[src/rtl/serial_port_bridge.sv]
// UART bridge for the CPU serial port: 16-bit words as byte pairs, low byte first.
// Define SERIAL_PARITY_EN for 8E1 framing; default build is 8N1.
module serial_port_bridge #(
  parameter int CLKS_PER_BIT = 434,
  parameter int PAIR_TIMEOUT = 16
) (
  input  logic        Clock,
  input  logic        Reset,
  input  logic        SerialSend,
  input  logic [15:0] SerialDataOut,
  input  logic        SerialRead,
  input  logic        RxD,
  output logic        TxD,
  output logic        TxBusy,
  output logic        SerialValid,
  output logic [15:0] SerialDataIn,
  output logic        RxError
);

  localparam int TW = $clog2(CLKS_PER_BIT);
  localparam int PL = PAIR_TIMEOUT * CLKS_PER_BIT;
  localparam int PW = $clog2(PL);
  localparam logic [TW-1:0] BIT_END = TW'(CLKS_PER_BIT - 1);
  localparam logic [TW-1:0] HALF_END = TW'(CLKS_PER_BIT / 2 - 1);
  localparam logic [PW-1:0] PAIR_END = PW'(PL - 1);

  typedef enum logic [2:0] {
    S_IDLE, S_START, S_DATA, S_PAR, S_STOP
  } state_t;

  state_t        tx_state, tx_next;
  logic [TW-1:0] tx_timer;
  logic [2:0]    tx_bit;
  logic          tx_hi;
  logic [15:0]   tx_word;
  logic [7:0]    tx_byte;
  logic          tx_tick;
  logic          tx_line;

  assign tx_tick = tx_timer == BIT_END;
  assign tx_byte = tx_hi ? tx_word[15:8] : tx_word[7:0];

  always_ff @(posedge Clock) begin
    if (!Reset) tx_state <= S_IDLE;
    else        tx_state <= tx_next;
  end

  always_comb begin
    tx_next = tx_state;
    unique case (tx_state)
      S_IDLE:  if (SerialSend) tx_next = S_START;
      S_START: if (tx_tick) tx_next = S_DATA;
`ifdef SERIAL_PARITY_EN
      S_DATA:  if (tx_tick && tx_bit == 3'd7) tx_next = S_PAR;
      S_PAR:   if (tx_tick) tx_next = S_STOP;
`else
      S_DATA:  if (tx_tick && tx_bit == 3'd7) tx_next = S_STOP;
`endif
      S_STOP:  if (tx_tick) tx_next = tx_hi ? S_IDLE : S_START;
      default: tx_next = S_IDLE;
    endcase
  end

  always_comb begin
    tx_line = 1'b1;
    unique case (tx_state)
      S_START: tx_line = 1'b0;
      S_DATA:  tx_line = tx_byte[tx_bit];
`ifdef SERIAL_PARITY_EN
      S_PAR:   tx_line = ^tx_byte;
`endif
      default: tx_line = 1'b1;
    endcase
  end

  always_ff @(posedge Clock) begin
    if (!Reset) begin
      tx_timer <= '0;
      tx_bit   <= '0;
      tx_hi    <= 1'b0;
      tx_word  <= '0;
    end else begin
      if (tx_state == S_IDLE && SerialSend) begin
        tx_word <= SerialDataOut;
        tx_hi   <= 1'b0;
      end
      tx_timer <= (tx_state == S_IDLE || tx_tick) ? '0 : tx_timer + 1'b1;
      if (tx_state == S_DATA && tx_tick) tx_bit <= tx_bit + 1'b1;
      if (tx_state == S_STOP && tx_tick) tx_hi <= ~tx_hi;
    end
  end

  assign TxD    = tx_line;
  assign TxBusy = tx_state != S_IDLE;

  state_t        rx_state, rx_next;
  logic          rx_s1, rx_s2, rx_prev;
  logic          rx_fall;
  logic [TW-1:0] rx_timer;
  logic          rx_tick;
  logic [2:0]    rx_bit;
  logic [7:0]    rx_shift;
  logic          rx_shift_en;
  logic          rx_byte_done;
  logic          rx_frame_ok;
  logic          byte_good, byte_bad;
  logic          have_lo;
  logic [7:0]    lo_byte;
  logic [PW-1:0] pair_cnt;
  logic          pair_expire;
  logic          word_done, overrun;
`ifdef SERIAL_PARITY_EN
  logic          rx_par_en;
  logic          rx_par_bad;
`endif

  assign rx_fall = rx_prev & ~rx_s2;
  assign rx_tick = rx_timer == BIT_END;

  always_ff @(posedge Clock) begin
    if (!Reset) rx_state <= S_IDLE;
    else        rx_state <= rx_next;
  end

  always_comb begin
    rx_next = rx_state;
    unique case (rx_state)
      S_IDLE:  if (rx_fall) rx_next = S_START;
      S_START: if (rx_timer == HALF_END) rx_next = rx_s2 ? S_IDLE : S_DATA;
`ifdef SERIAL_PARITY_EN
      S_DATA:  if (rx_tick && rx_bit == 3'd7) rx_next = S_PAR;
      S_PAR:   if (rx_tick) rx_next = S_STOP;
`else
      S_DATA:  if (rx_tick && rx_bit == 3'd7) rx_next = S_STOP;
`endif
      S_STOP:  if (rx_tick) rx_next = S_IDLE;
      default: rx_next = S_IDLE;
    endcase
  end

  always_comb begin
    rx_shift_en  = 1'b0;
    rx_byte_done = 1'b0;
`ifdef SERIAL_PARITY_EN
    rx_par_en    = 1'b0;
`endif
    unique case (rx_state)
      S_DATA:  rx_shift_en = rx_tick;
`ifdef SERIAL_PARITY_EN
      S_PAR:   rx_par_en = rx_tick;
`endif
      S_STOP:  rx_byte_done = rx_tick;
      default: rx_byte_done = 1'b0;
    endcase
  end

`ifdef SERIAL_PARITY_EN
  assign rx_frame_ok = rx_s2 & ~rx_par_bad;
`else
  assign rx_frame_ok = rx_s2;
`endif

  assign byte_good   = rx_byte_done & rx_frame_ok;
  assign byte_bad    = rx_byte_done & ~rx_frame_ok;
  assign word_done   = byte_good & have_lo;
  assign overrun     = word_done & SerialValid & ~SerialRead;
  // Timer pauses while a start bit is being qualified.
  assign pair_expire = have_lo && rx_state == S_IDLE
                    && !rx_fall && pair_cnt == PAIR_END;

  always_ff @(posedge Clock) begin
    if (!Reset) begin
      rx_s1        <= 1'b1;
      rx_s2        <= 1'b1;
      rx_prev      <= 1'b1;
      rx_timer     <= '0;
      rx_bit       <= '0;
      rx_shift     <= '0;
      have_lo      <= 1'b0;
      lo_byte      <= '0;
      pair_cnt     <= '0;
      SerialValid  <= 1'b0;
      SerialDataIn <= '0;
      RxError      <= 1'b0;
`ifdef SERIAL_PARITY_EN
      rx_par_bad   <= 1'b0;
`endif
    end else begin
      rx_s1   <= RxD;
      rx_s2   <= rx_s1;
      rx_prev <= rx_s2;
      if (rx_state == S_IDLE || rx_tick || rx_state != rx_next)
        rx_timer <= '0;
      else
        rx_timer <= rx_timer + 1'b1;
      if (rx_shift_en) begin
        rx_shift <= {rx_s2, rx_shift[7:1]};
        rx_bit   <= rx_bit + 1'b1;
      end
`ifdef SERIAL_PARITY_EN
      if (rx_par_en) rx_par_bad <= rx_s2 != ^rx_shift;
`endif
      if (byte_bad || word_done || pair_expire) begin
        have_lo <= 1'b0;
      end else if (byte_good) begin
        have_lo <= 1'b1;
        lo_byte <= rx_shift;
      end
      if (byte_good && !have_lo) pair_cnt <= '0;
      else if (!have_lo)         pair_cnt <= '0;
      else if (rx_state == S_IDLE) pair_cnt <= pair_cnt + 1'b1;
      if (word_done && !overrun) begin
        SerialDataIn <= {rx_shift, lo_byte};
        SerialValid  <= 1'b1;
      end else if (SerialRead) begin
        SerialValid <= 1'b0;
      end
      RxError <= byte_bad | overrun | pair_expire;
    end
  end

endmodule

[config.mk]
export PLATFORM = ihp-sg13g2
export DESIGN_NAME = serial_port_bridge
export DESIGN_NICKNAME = d
export VERILOG_FILES = /design/src/rtl/serial_port_bridge.sv
export SDC_FILE = /design/constraint.sdc
export NUM_CORES = 1
export LEC_CHECK = 0
export ABC_AREA = 0
export BUFFER_PORTS_ARGS = -buffer_cell sg13g2_buf_4
export CORE_MARGIN = 20
export CORE_UTILIZATION = 59
export DETAILED_ROUTE_END_ITERATION = 16
export PLACE_DENSITY = 0.92
export SKIP_LAST_GASP = 1
export SLEW_MARGIN = 20
export SYNTH_ARGS = -nofsm -noshare
export SYNTH_HDL_FRONTEND = slang
export SYNTH_SLANG_ARGS = --single-unit
[constraint.sdc]
create_clock -name Clock -period 1.8 [get_ports Clock]
set_clock_uncertainty 0.2 [all_clocks]
set_input_delay 0.36 -clock Clock [delete_from_list [all_inputs] [get_ports Clock]]
set_output_delay 0.36 -clock Clock [all_outputs]
set_load 0.005 [all_outputs]
[ihp-sg13g2_excerpts/config.mk]
# From ihp-sg13g2/config.mk (excerpt)
# A value set with ?= is a default, which the design's own settings replace.
export DONT_USE_CELLS += \
sg13g2_lgcp_1 \
sg13g2_sighold \
sg13g2_slgcp_1 \
sg13g2_dfrbp_2
export IO_PLACER_V ?= Metal2
export IO_PLACER_H ?= Metal3
export MIN_ROUTING_LAYER    ?= Metal2
export MAX_ROUTING_LAYER    ?= Metal5
[ihp-sg13g2_excerpts/tech.lef]
# From ihp-sg13g2/lef/sg13g2_tech.lef (excerpt)
LAYER Metal2
  TYPE ROUTING ;
  DIRECTION VERTICAL ;
  PITCH 0.48 ;
  WIDTH 0.20 ;
END Metal2
LAYER Metal3
  TYPE ROUTING ;
  DIRECTION HORIZONTAL ;
  PITCH 0.42 ;
  WIDTH 0.20 ;
END Metal3
LAYER Metal4
  TYPE ROUTING ;
  DIRECTION VERTICAL ;
  PITCH 0.48 ;
  WIDTH 0.20 ;
END Metal4
LAYER Metal5
  TYPE ROUTING ;
  DIRECTION HORIZONTAL ;
  PITCH 0.42 ;
  WIDTH 0.20 ;
END Metal5
# From ihp-sg13g2/lef/sg13g2_stdcell.lef (excerpt)
SITE CoreSite
  CLASS CORE ;
  SIZE 0.48 BY 3.78 ;
END CoreSite
[ihp-sg13g2_excerpts/setRC.tcl]
# From ihp-sg13g2/setRC.tcl (excerpt)
# kohm/um and pF/um, for estimates until the routed wires are extracted.
set_layer_rc -layer Metal2 -resistance 2.53519E-03 -capacitance 1.69121E-04
set_layer_rc -layer Metal3 -resistance 1.54329E-03 -capacitance 1.82832E-04
set_layer_rc -layer Metal4 -resistance 6.31424E-04 -capacitance 1.66454E-04
set_layer_rc -layer Metal5 -resistance 6.84051E-04 -capacitance 8.57431E-05
set_wire_rc -signal -resistance 2.07259E-03 -capacitance 1.73072E-04
set_wire_rc -clock -resistance 2.48603E-03 -capacitance 1.44812E-04
[ihp-sg13g2_excerpts/cells.lib]
/* Excerpt of the cell library that the flow read, with its values unchanged. It holds, for a
   selection of cell families, the type with the most total area after synthesis. It also covers
   part of the worst setup path after synthesis. Some of that path's arcs have their delay table,
   with only the index points near the path's slews and loads. Of an arc's conditions, only those
   that set its delay on the path are kept. Other cells, attributes and tables are omitted. */
/* ihp-sg13g2/lib/sg13g2_stdcell_typ_1p20V_25C.lib */
library (sg13g2_stdcell_typ_1p20V_25C) {
  delay_model : table_lookup;
  capacitive_load_unit (1,pf);
  leakage_power_unit : "1pW";
  time_unit : "1ns";
  voltage_unit : "1V";
  nom_temperature : 25;
  nom_voltage : 1.2;
  operating_conditions (sg13g2_stdcell_typ_1p20V_25C) {
    process : 1;
    temperature : 25;
    voltage : 1.2;
  }
  lu_table_template (TIMING_DELAY_7x7ds1) {
    variable_1 : input_net_transition;
    variable_2 : total_output_net_capacitance;
  }
  cell (sg13g2_buf_1) {
    area : 7.2576;
    pin (X) {
      direction : "output";
      function : "A";
      timing () {
        related_pin : "A";
        timing_sense : positive_unate;
        timing_type : combinational;
        cell_rise (TIMING_DELAY_7x7ds1) {
          index_1 ("0.0186, 0.0966, 0.174");
          index_2 ("0.039, 0.0648");
          values ( \
            "0.158891, 0.230819", \
            "0.192875, 0.26469", \
            "0.214343, 0.286279" \
          );
        }
      }
    }
    pin (A) {
      direction : "input";
      capacitance : 0.00226339;
      rise_capacitance : 0.00229273;
      fall_capacitance : 0.00223405;
    }
  }
  cell (sg13g2_dfrbpq_1) {
    area : 48.9888;
    cell_leakage_power : 510.516;
    pin (Q) {
      direction : "output";
      function : "IQ";
      timing () {
        related_pin : "CLK";
        timing_sense : non_unate;
        timing_type : rising_edge;
        cell_rise (TIMING_DELAY_7x7ds1) {
          index_1 ("0.0186, 0.0966");
          index_2 ("0.001, 0.0234");
          values ( \
            "0.156312, 0.221556", \
            "0.193883, 0.259702" \
          );
        }
      }
    }
    pin (CLK) {
      direction : "input";
      capacitance : 0.00276968;
      rise_capacitance : 0.00296935;
      fall_capacitance : 0.00253673;
    }
    pin (D) {
      direction : "input";
      capacitance : 0.00141962;
      rise_capacitance : 0.00140953;
      fall_capacitance : 0.00142972;
    }
    pin (RESET_B) {
      direction : "input";
      capacitance : 0.00508666;
      rise_capacitance : 0.00509659;
      fall_capacitance : 0.00507838;
    }
    ff (IQ,IQN) {
      clear : "RESET_B'";
      clocked_on : "CLK";
      next_state : "D";
    }
  }
  cell (sg13g2_mux2_1) {
    area : 18.144;
    cell_leakage_power : 246.339;
    pin (X) {
      direction : "output";
      function : "(!S*A0)+(S*A1)";
    }
    pin (A0) {
      direction : "input";
      capacitance : 0.00278055;
      rise_capacitance : 0.00282301;
      fall_capacitance : 0.00273808;
    }
    pin (A1) {
      direction : "input";
      capacitance : 0.00288461;
      rise_capacitance : 0.0029269;
      fall_capacitance : 0.00284232;
    }
    pin (S) {
      direction : "input";
      capacitance : 0.00505031;
      rise_capacitance : 0.00509659;
      fall_capacitance : 0.00500403;
    }
  }
  cell (sg13g2_mux4_1) {
    area : 38.1024;
    pin (X) {
      direction : "output";
      function : "(A0*(!S0*!S1))+(A1*(S0*!S1))+(A2*(!S0*S1))+(A3*(S0*S1))";
      timing () {
        related_pin : "A3";
        timing_sense : positive_unate;
        timing_type : combinational;
        cell_fall (TIMING_DELAY_7x7ds1) {
          index_1 ("0.0186, 0.0966, 0.174");
          index_2 ("0.001, 0.0234");
          values ( \
            "0.171646, 0.252591", \
            "0.202228, 0.283032", \
            "0.227146, 0.308496" \
          );
        }
      }
      timing () {
        related_pin : "S0";
        timing_sense : negative_unate;
        timing_type : combinational;
        when : "(A2 * !A3 * S1)";
        cell_fall (TIMING_DELAY_7x7ds1) {
          index_1 ("0.174, 0.3294");
          index_2 ("0.001, 0.0234");
          values ( \
            "0.259685, 0.3404", \
            "0.296848, 0.377372" \
          );
        }
      }
    }
    pin (A0) {
      direction : "input";
      capacitance : 0.0027824;
      rise_capacitance : 0.00282588;
      fall_capacitance : 0.00273892;
    }
    pin (A1) {
      direction : "input";
      capacitance : 0.00275974;
      rise_capacitance : 0.00280055;
      fall_capacitance : 0.00271894;
    }
    pin (A2) {
      direction : "input";
      capacitance : 0.00278105;
      rise_capacitance : 0.0028228;
      fall_capacitance : 0.0027393;
    }
    pin (A3) {
      direction : "input";
      capacitance : 0.00284281;
      rise_capacitance : 0.00288339;
      fall_capacitance : 0.00280222;
    }
    pin (S0) {
      direction : "input";
      capacitance : 0.00824878;
      rise_capacitance : 0.00983066;
      fall_capacitance : 0.0066669;
    }
    pin (S1) {
      direction : "input";
      capacitance : 0.00501805;
      rise_capacitance : 0.0050733;
      fall_capacitance : 0.0049628;
    }
  }
  cell (sg13g2_nand2b_1) {
    area : 9.072;
    pin (Y) {
      direction : "output";
      function : "!(!A_N*B)";
      timing () {
        related_pin : "B";
        timing_sense : negative_unate;
        timing_type : combinational;
        cell_fall (TIMING_DELAY_7x7ds1) {
          index_1 ("0.0186, 0.0966");
          index_2 ("0.001, 0.0234");
          values ( \
            "0.0378554, 0.132506", \
            "0.0611691, 0.167966" \
          );
        }
      }
    }
    pin (A_N) {
      direction : "input";
      capacitance : 0.00224218;
      rise_capacitance : 0.0022721;
      fall_capacitance : 0.00221226;
    }
    pin (B) {
      direction : "input";
      capacitance : 0.00302537;
      rise_capacitance : 0.00314371;
      fall_capacitance : 0.00290704;
    }
  }
  cell (sg13g2_nor2_1) {
    area : 7.2576;
    cell_leakage_power : 82.9235;
    pin (Y) {
      direction : "output";
      function : "!(A+B)";
    }
    pin (A) {
      direction : "input";
      capacitance : 0.00304068;
      rise_capacitance : 0.00301218;
      fall_capacitance : 0.00306918;
    }
    pin (B) {
      direction : "input";
      capacitance : 0.00291906;
      rise_capacitance : 0.00299277;
      fall_capacitance : 0.00284534;
    }
  }
  cell (sg13g2_o21ai_1) {
    area : 9.072;
    cell_leakage_power : 126.64;
    pin (Y) {
      direction : "output";
      function : "!((A1+A2)*B1)";
      timing () {
        related_pin : "A2";
        timing_sense : negative_unate;
        timing_type : combinational;
        cell_rise (TIMING_DELAY_7x7ds1) {
          index_1 ("0.0186, 0.0966, 0.174");
          index_2 ("0.001, 0.0234, 0.039");
          values ( \
            "0.0584838, 0.216364, 0.323736", \
            "0.0878974, 0.251992, 0.359716", \
            "0.108542, 0.286795, 0.394957" \
          );
        }
      }
    }
    pin (A1) {
      direction : "input";
      capacitance : 0.00337155;
      rise_capacitance : 0.00346418;
      fall_capacitance : 0.00327892;
    }
    pin (A2) {
      direction : "input";
      capacitance : 0.0033406;
      rise_capacitance : 0.00352754;
      fall_capacitance : 0.00315366;
    }
    pin (B1) {
      direction : "input";
      capacitance : 0.00320963;
      rise_capacitance : 0.00329962;
      fall_capacitance : 0.00311964;
    }
  }
}
Use of the excerpt's cells after synthesis

Cells by type:

| cell type        | count | area (um2) |
|---|---|---|
| dfrbpq_1         | 98    | 4800.9 |
| mux2_1           | 26    | 471.7 |
| nor2_1           | 46    | 333.8 |
| o21ai_1          | 34    | 308.4 |
| mux4_1           | 5     | 190.5 |
| nand2b_1         | 16    | 145.2 |
| buf_1            | 19    | 137.9 |
| other types (27) | 219   | 2262.5 |
| total            | 463   | 8651.0 |

Worst setup path after synthesis, arc by arc

OpenSTA, ideal clock, no wires.

Path kind: register -> output
Clock arrival at the launching flip-flop: 0.0000 ns

Arcs:

| cell type | timing arc | transitions  | slew at the input (ns) | fanout | output load (pF) | arc delay (ns) |
|---|---|---|---|---|---|---|
| dfrbpq_1  | CLK -> Q   | rise -> rise | 0.0000                 | 1      | 0.0023           | 0.1511 |
| buf_1     | A -> X     | rise -> rise | 0.0221                 | 6      | 0.0482           | 0.1862 |
| mux4_1    | S0 -> X    | rise -> fall | 0.2039                 | 1      | 0.0028           | 0.2733 |
| mux4_1    | A3 -> X    | fall -> fall | 0.0405                 | 1      | 0.0032           | 0.1880 |
| o21ai_1   | A2 -> Y    | fall -> rise | 0.0392                 | 1      | 0.0031           | 0.0815 |
| nand2b_1  | B -> Y     | rise -> fall | 0.0707                 | 1      | 0.0050           | 0.0718 |

Arrival: 0.9519 ns
Data required time: 1.2400 ns
Setup slack: 0.2881 ns

==> impl_metrics.toml <==
[logic_synthesis]
synth_xor_area_frac = 0.0587
yosysTopAreaCellShare = 0.555
synth_cell_types = 34
synth_compound_area_frac = 0.0489
syn_avg_cell_area_um2 = 18.7
ys_seq_elements = 98
ys_seq_area_frac = 0.555
synth.largest_area_cell = "dfrbpq_1"
synth_area_um2 = 8650
yosysWarnings = 1
synthSimpleGateAreaFrac = 0.211
synth_area_leaders = "dfrbpq_1 (55%), mux2_1 (5.5%), nor2_1 (3.9%), o21ai_1 (3.6%), nand2_1 (3.5%)"
synthMuxAreaShare = 0.0766
synthCells = 463
synth_comb_area_leader = "simple AND/OR/NAND/NOR gates"
synthFlopType = "dfrbpq_1"

[setup_path]
critPathMostFrequentCell = "mux4_1"
worstSetupPathType = "reg -> out"
worstSetupStartpointType = "flop"
r2r-start = "rx_timer[7]"
cp.arrival_ns = 1.30
cpPeakStageDelay_ns = 0.27
cp_max_fo = 6
end_kind = "primary output"
cp_slowest_cell = "mux4_1"
crit_start = "tx_bit[2]"
crit_chain = "mux4_1 -> mux4_1 -> o21ai_1 -> nand2b_1 -> buf_4"
required_ns = 1.24

[min_path]
hold_class = "reg -> reg"
hold_start = "rx_s1"

[final_layout]
multi_input_area_um2 = 3420
stdcell_count = 635
final_common_cell = "tiehi"
synthToLayoutAreaGrowth_pct = 19.8
seqCellArea_um2 = 4800
drive_gt1_frac = 0.101
diodes = 0
nNetsFinal = 644
n_fill_cell = 551
layout_common_cells = "tiehi (98), dfrbpq_1 (97), nor2_1 (46), nand2_1 (42), buf_4 (41)"

[timing]
finalSetupViolCount = 1
timing.final.crit_period_ns = 1.86
drv_slew = 0
rsz0062_at_grt = "true"
setup_ws_ns = -0.0575
finalHoldViolCount = 0
tns_ns = -0.0575
fanout_violations = 1
fmax_mhz = 538
period_share = 1.03
tightest_slew_ns = 0.399
whs_ns = 0.0722
relSlewSlack = 0.841

[clock_network]
cts_tree = "done"
insertion_delay_ns = 0.34
h-tree-depth = 4
clk_pin_slew_ns = 0.04
cts_root_buf = "buf_4"
clock-sinks = 98
cts_buffers = 17
cts_buffer_depth = 2

[global_route]
grt_start_max_net_pins = 17
grt_use_total = 0.0814
grt_pass1_vias = 3612
overflow = 0
antenna_found_initial = 0
grt_pass1_wl_mm = 24.1

[pwr]
p_total_mw = 4.78
p_int_mw = 3.97
p_leak_nw = 307
power_switching_uw = 804
combPwrFrac = 0.088
p_per_area_nw_per_um2 = 461
clockPowerShare = 0.261
seqPwrFrac = 0.651
switching_share = 0.168
vdd_drop_max_mv = 8.86

[routing]
drt-vias-per-instance = 5.81
drtAntennaViolNets = 0
drt_iter0_markers = 285
first_pass_iters = 4
wirelength_mm = 15.3
wl_per_cell_um = 24.0
post-route-drc-count = 0
vias = 3691

[floorplan]
die-height_um = 161
die-area_um2 = 26000
n_tap_cell = 0
die_w_um = 161
rows = 31
initial_core_util = 0.613
coreArea_um2 = 14100
pin_count = 41

[status]
violations = "max-fanout violations, negative setup slack"
status = "complete, but fails checks"

[place]
portBuffers = 40
place_congestion = 0.493
hpwl_mm = 10.6
dp.cells = 597
post-place-ws_ns = 0.175

[job]
maxCapViolCount = 0
[final cells by class]
class / instances / share of cell area
Tie cell: 98 / 0.0686
Multi-Input combinational cell: 318 / 0.330
Sequential cell: 98 / 0.463
Clock inverter: 14 / 0.00735
Clock buffer: 17 / 0.0378
Timing Repair Buffer: 81 / 0.0882
Inverter: 9 / 0.00473
[layer usage]
layer	vias up	wire, µm	GRT usage
Metal4	2	871	0.00526
Metal1	1876	-	-
Metal2	1667	9130	0.243
Metal3	146	5260	0.0962
Metal5	-	0	0
[power groups by stage]
stage	Clock (mW)	Sequential (mW)	Combinational (mW)
2_1_floorplan	0	3.10	0.343
3_3_place_gp	0	3.14	0.386
3_5_place_dp	0	3.14	0.401
4_1_cts	1.27	3.11	0.408
5_1_grt	1.35	3.12	0.452
6_report	1.25	3.11	0.419
[stage by stage]
step | util | area [µm²]
after floorplan | - | 9360
after global placement | 0.696 | 9820
after detailed placement | 0.696 | 9820
after CTS | 0.731 | 10300
after global routing | 0.734 | 10400
final | 0.734 | 10400
[registers in the layout, summed over array words and instances (netlist names)]
register	cells
tx_word	16
tx_timer	9
pair_cnt	13
lo_byte	8
have_lo	1
rx_state	3
SerialDataIn	16
rx_s1	1
rx_timer	9
rx_bit	3
tx_state	3
SerialValid	1
rx_shift	8
rx_frame_ok	1
tx_hi	1
rx_prev	1
RxError	1
tx_bit	3
[repair_timing]
action / 4_1_cts / 5_1_grt
hold endpoints to repair: 1 / 1
setup buffers: 1 / 4
resized for setup: 1 / 0
setup endpoints to repair: 1 / 11
hold buffers: 1 / 1
pin swaps: 0 / 1
[critical path: cells and delay by family (launching register included)]
kind,cells,cell delay [ns]
compound gates,1,0.09
simple gates,1,0.07
flops,1,0.26
buf+inv,1,0.08
mux,2,0.46
[path summary, 6_finish.rpt]
path	cells past startpoint	slack, ns	to
max	5	-0.06	TxD
min	1	0.07	rx_frame_ok
max reg2reg	6	0.20	rx_shift[5]
min reg2reg	1	0.07	rx_frame_ok
[cell usage after synthesis, drive strengths merged (5+ instances only)]
library cell / instances
dfrbpq: 98
nor2: 46
nand2: 43
buf: 37
o21ai: 34
nand3: 32
and2: 28
mux2: 26
xor2: 21
nand2b: 16
nand4: 14
xnor2: 14
inv: 9
nor3: 7
nor4: 6
a21oi: 5
mux4: 5
nor2b: 5
[kinds of logic after synthesis]
logic type,Yosys count
muxes,31
buffers and inverters,46
other,1
DFF,98
xor gates and xnor gates,35
and+or+nand+nor,208
AOI/OAI and AO/OA,44
No activity file was read; power rests on OpenSTA's default activity.
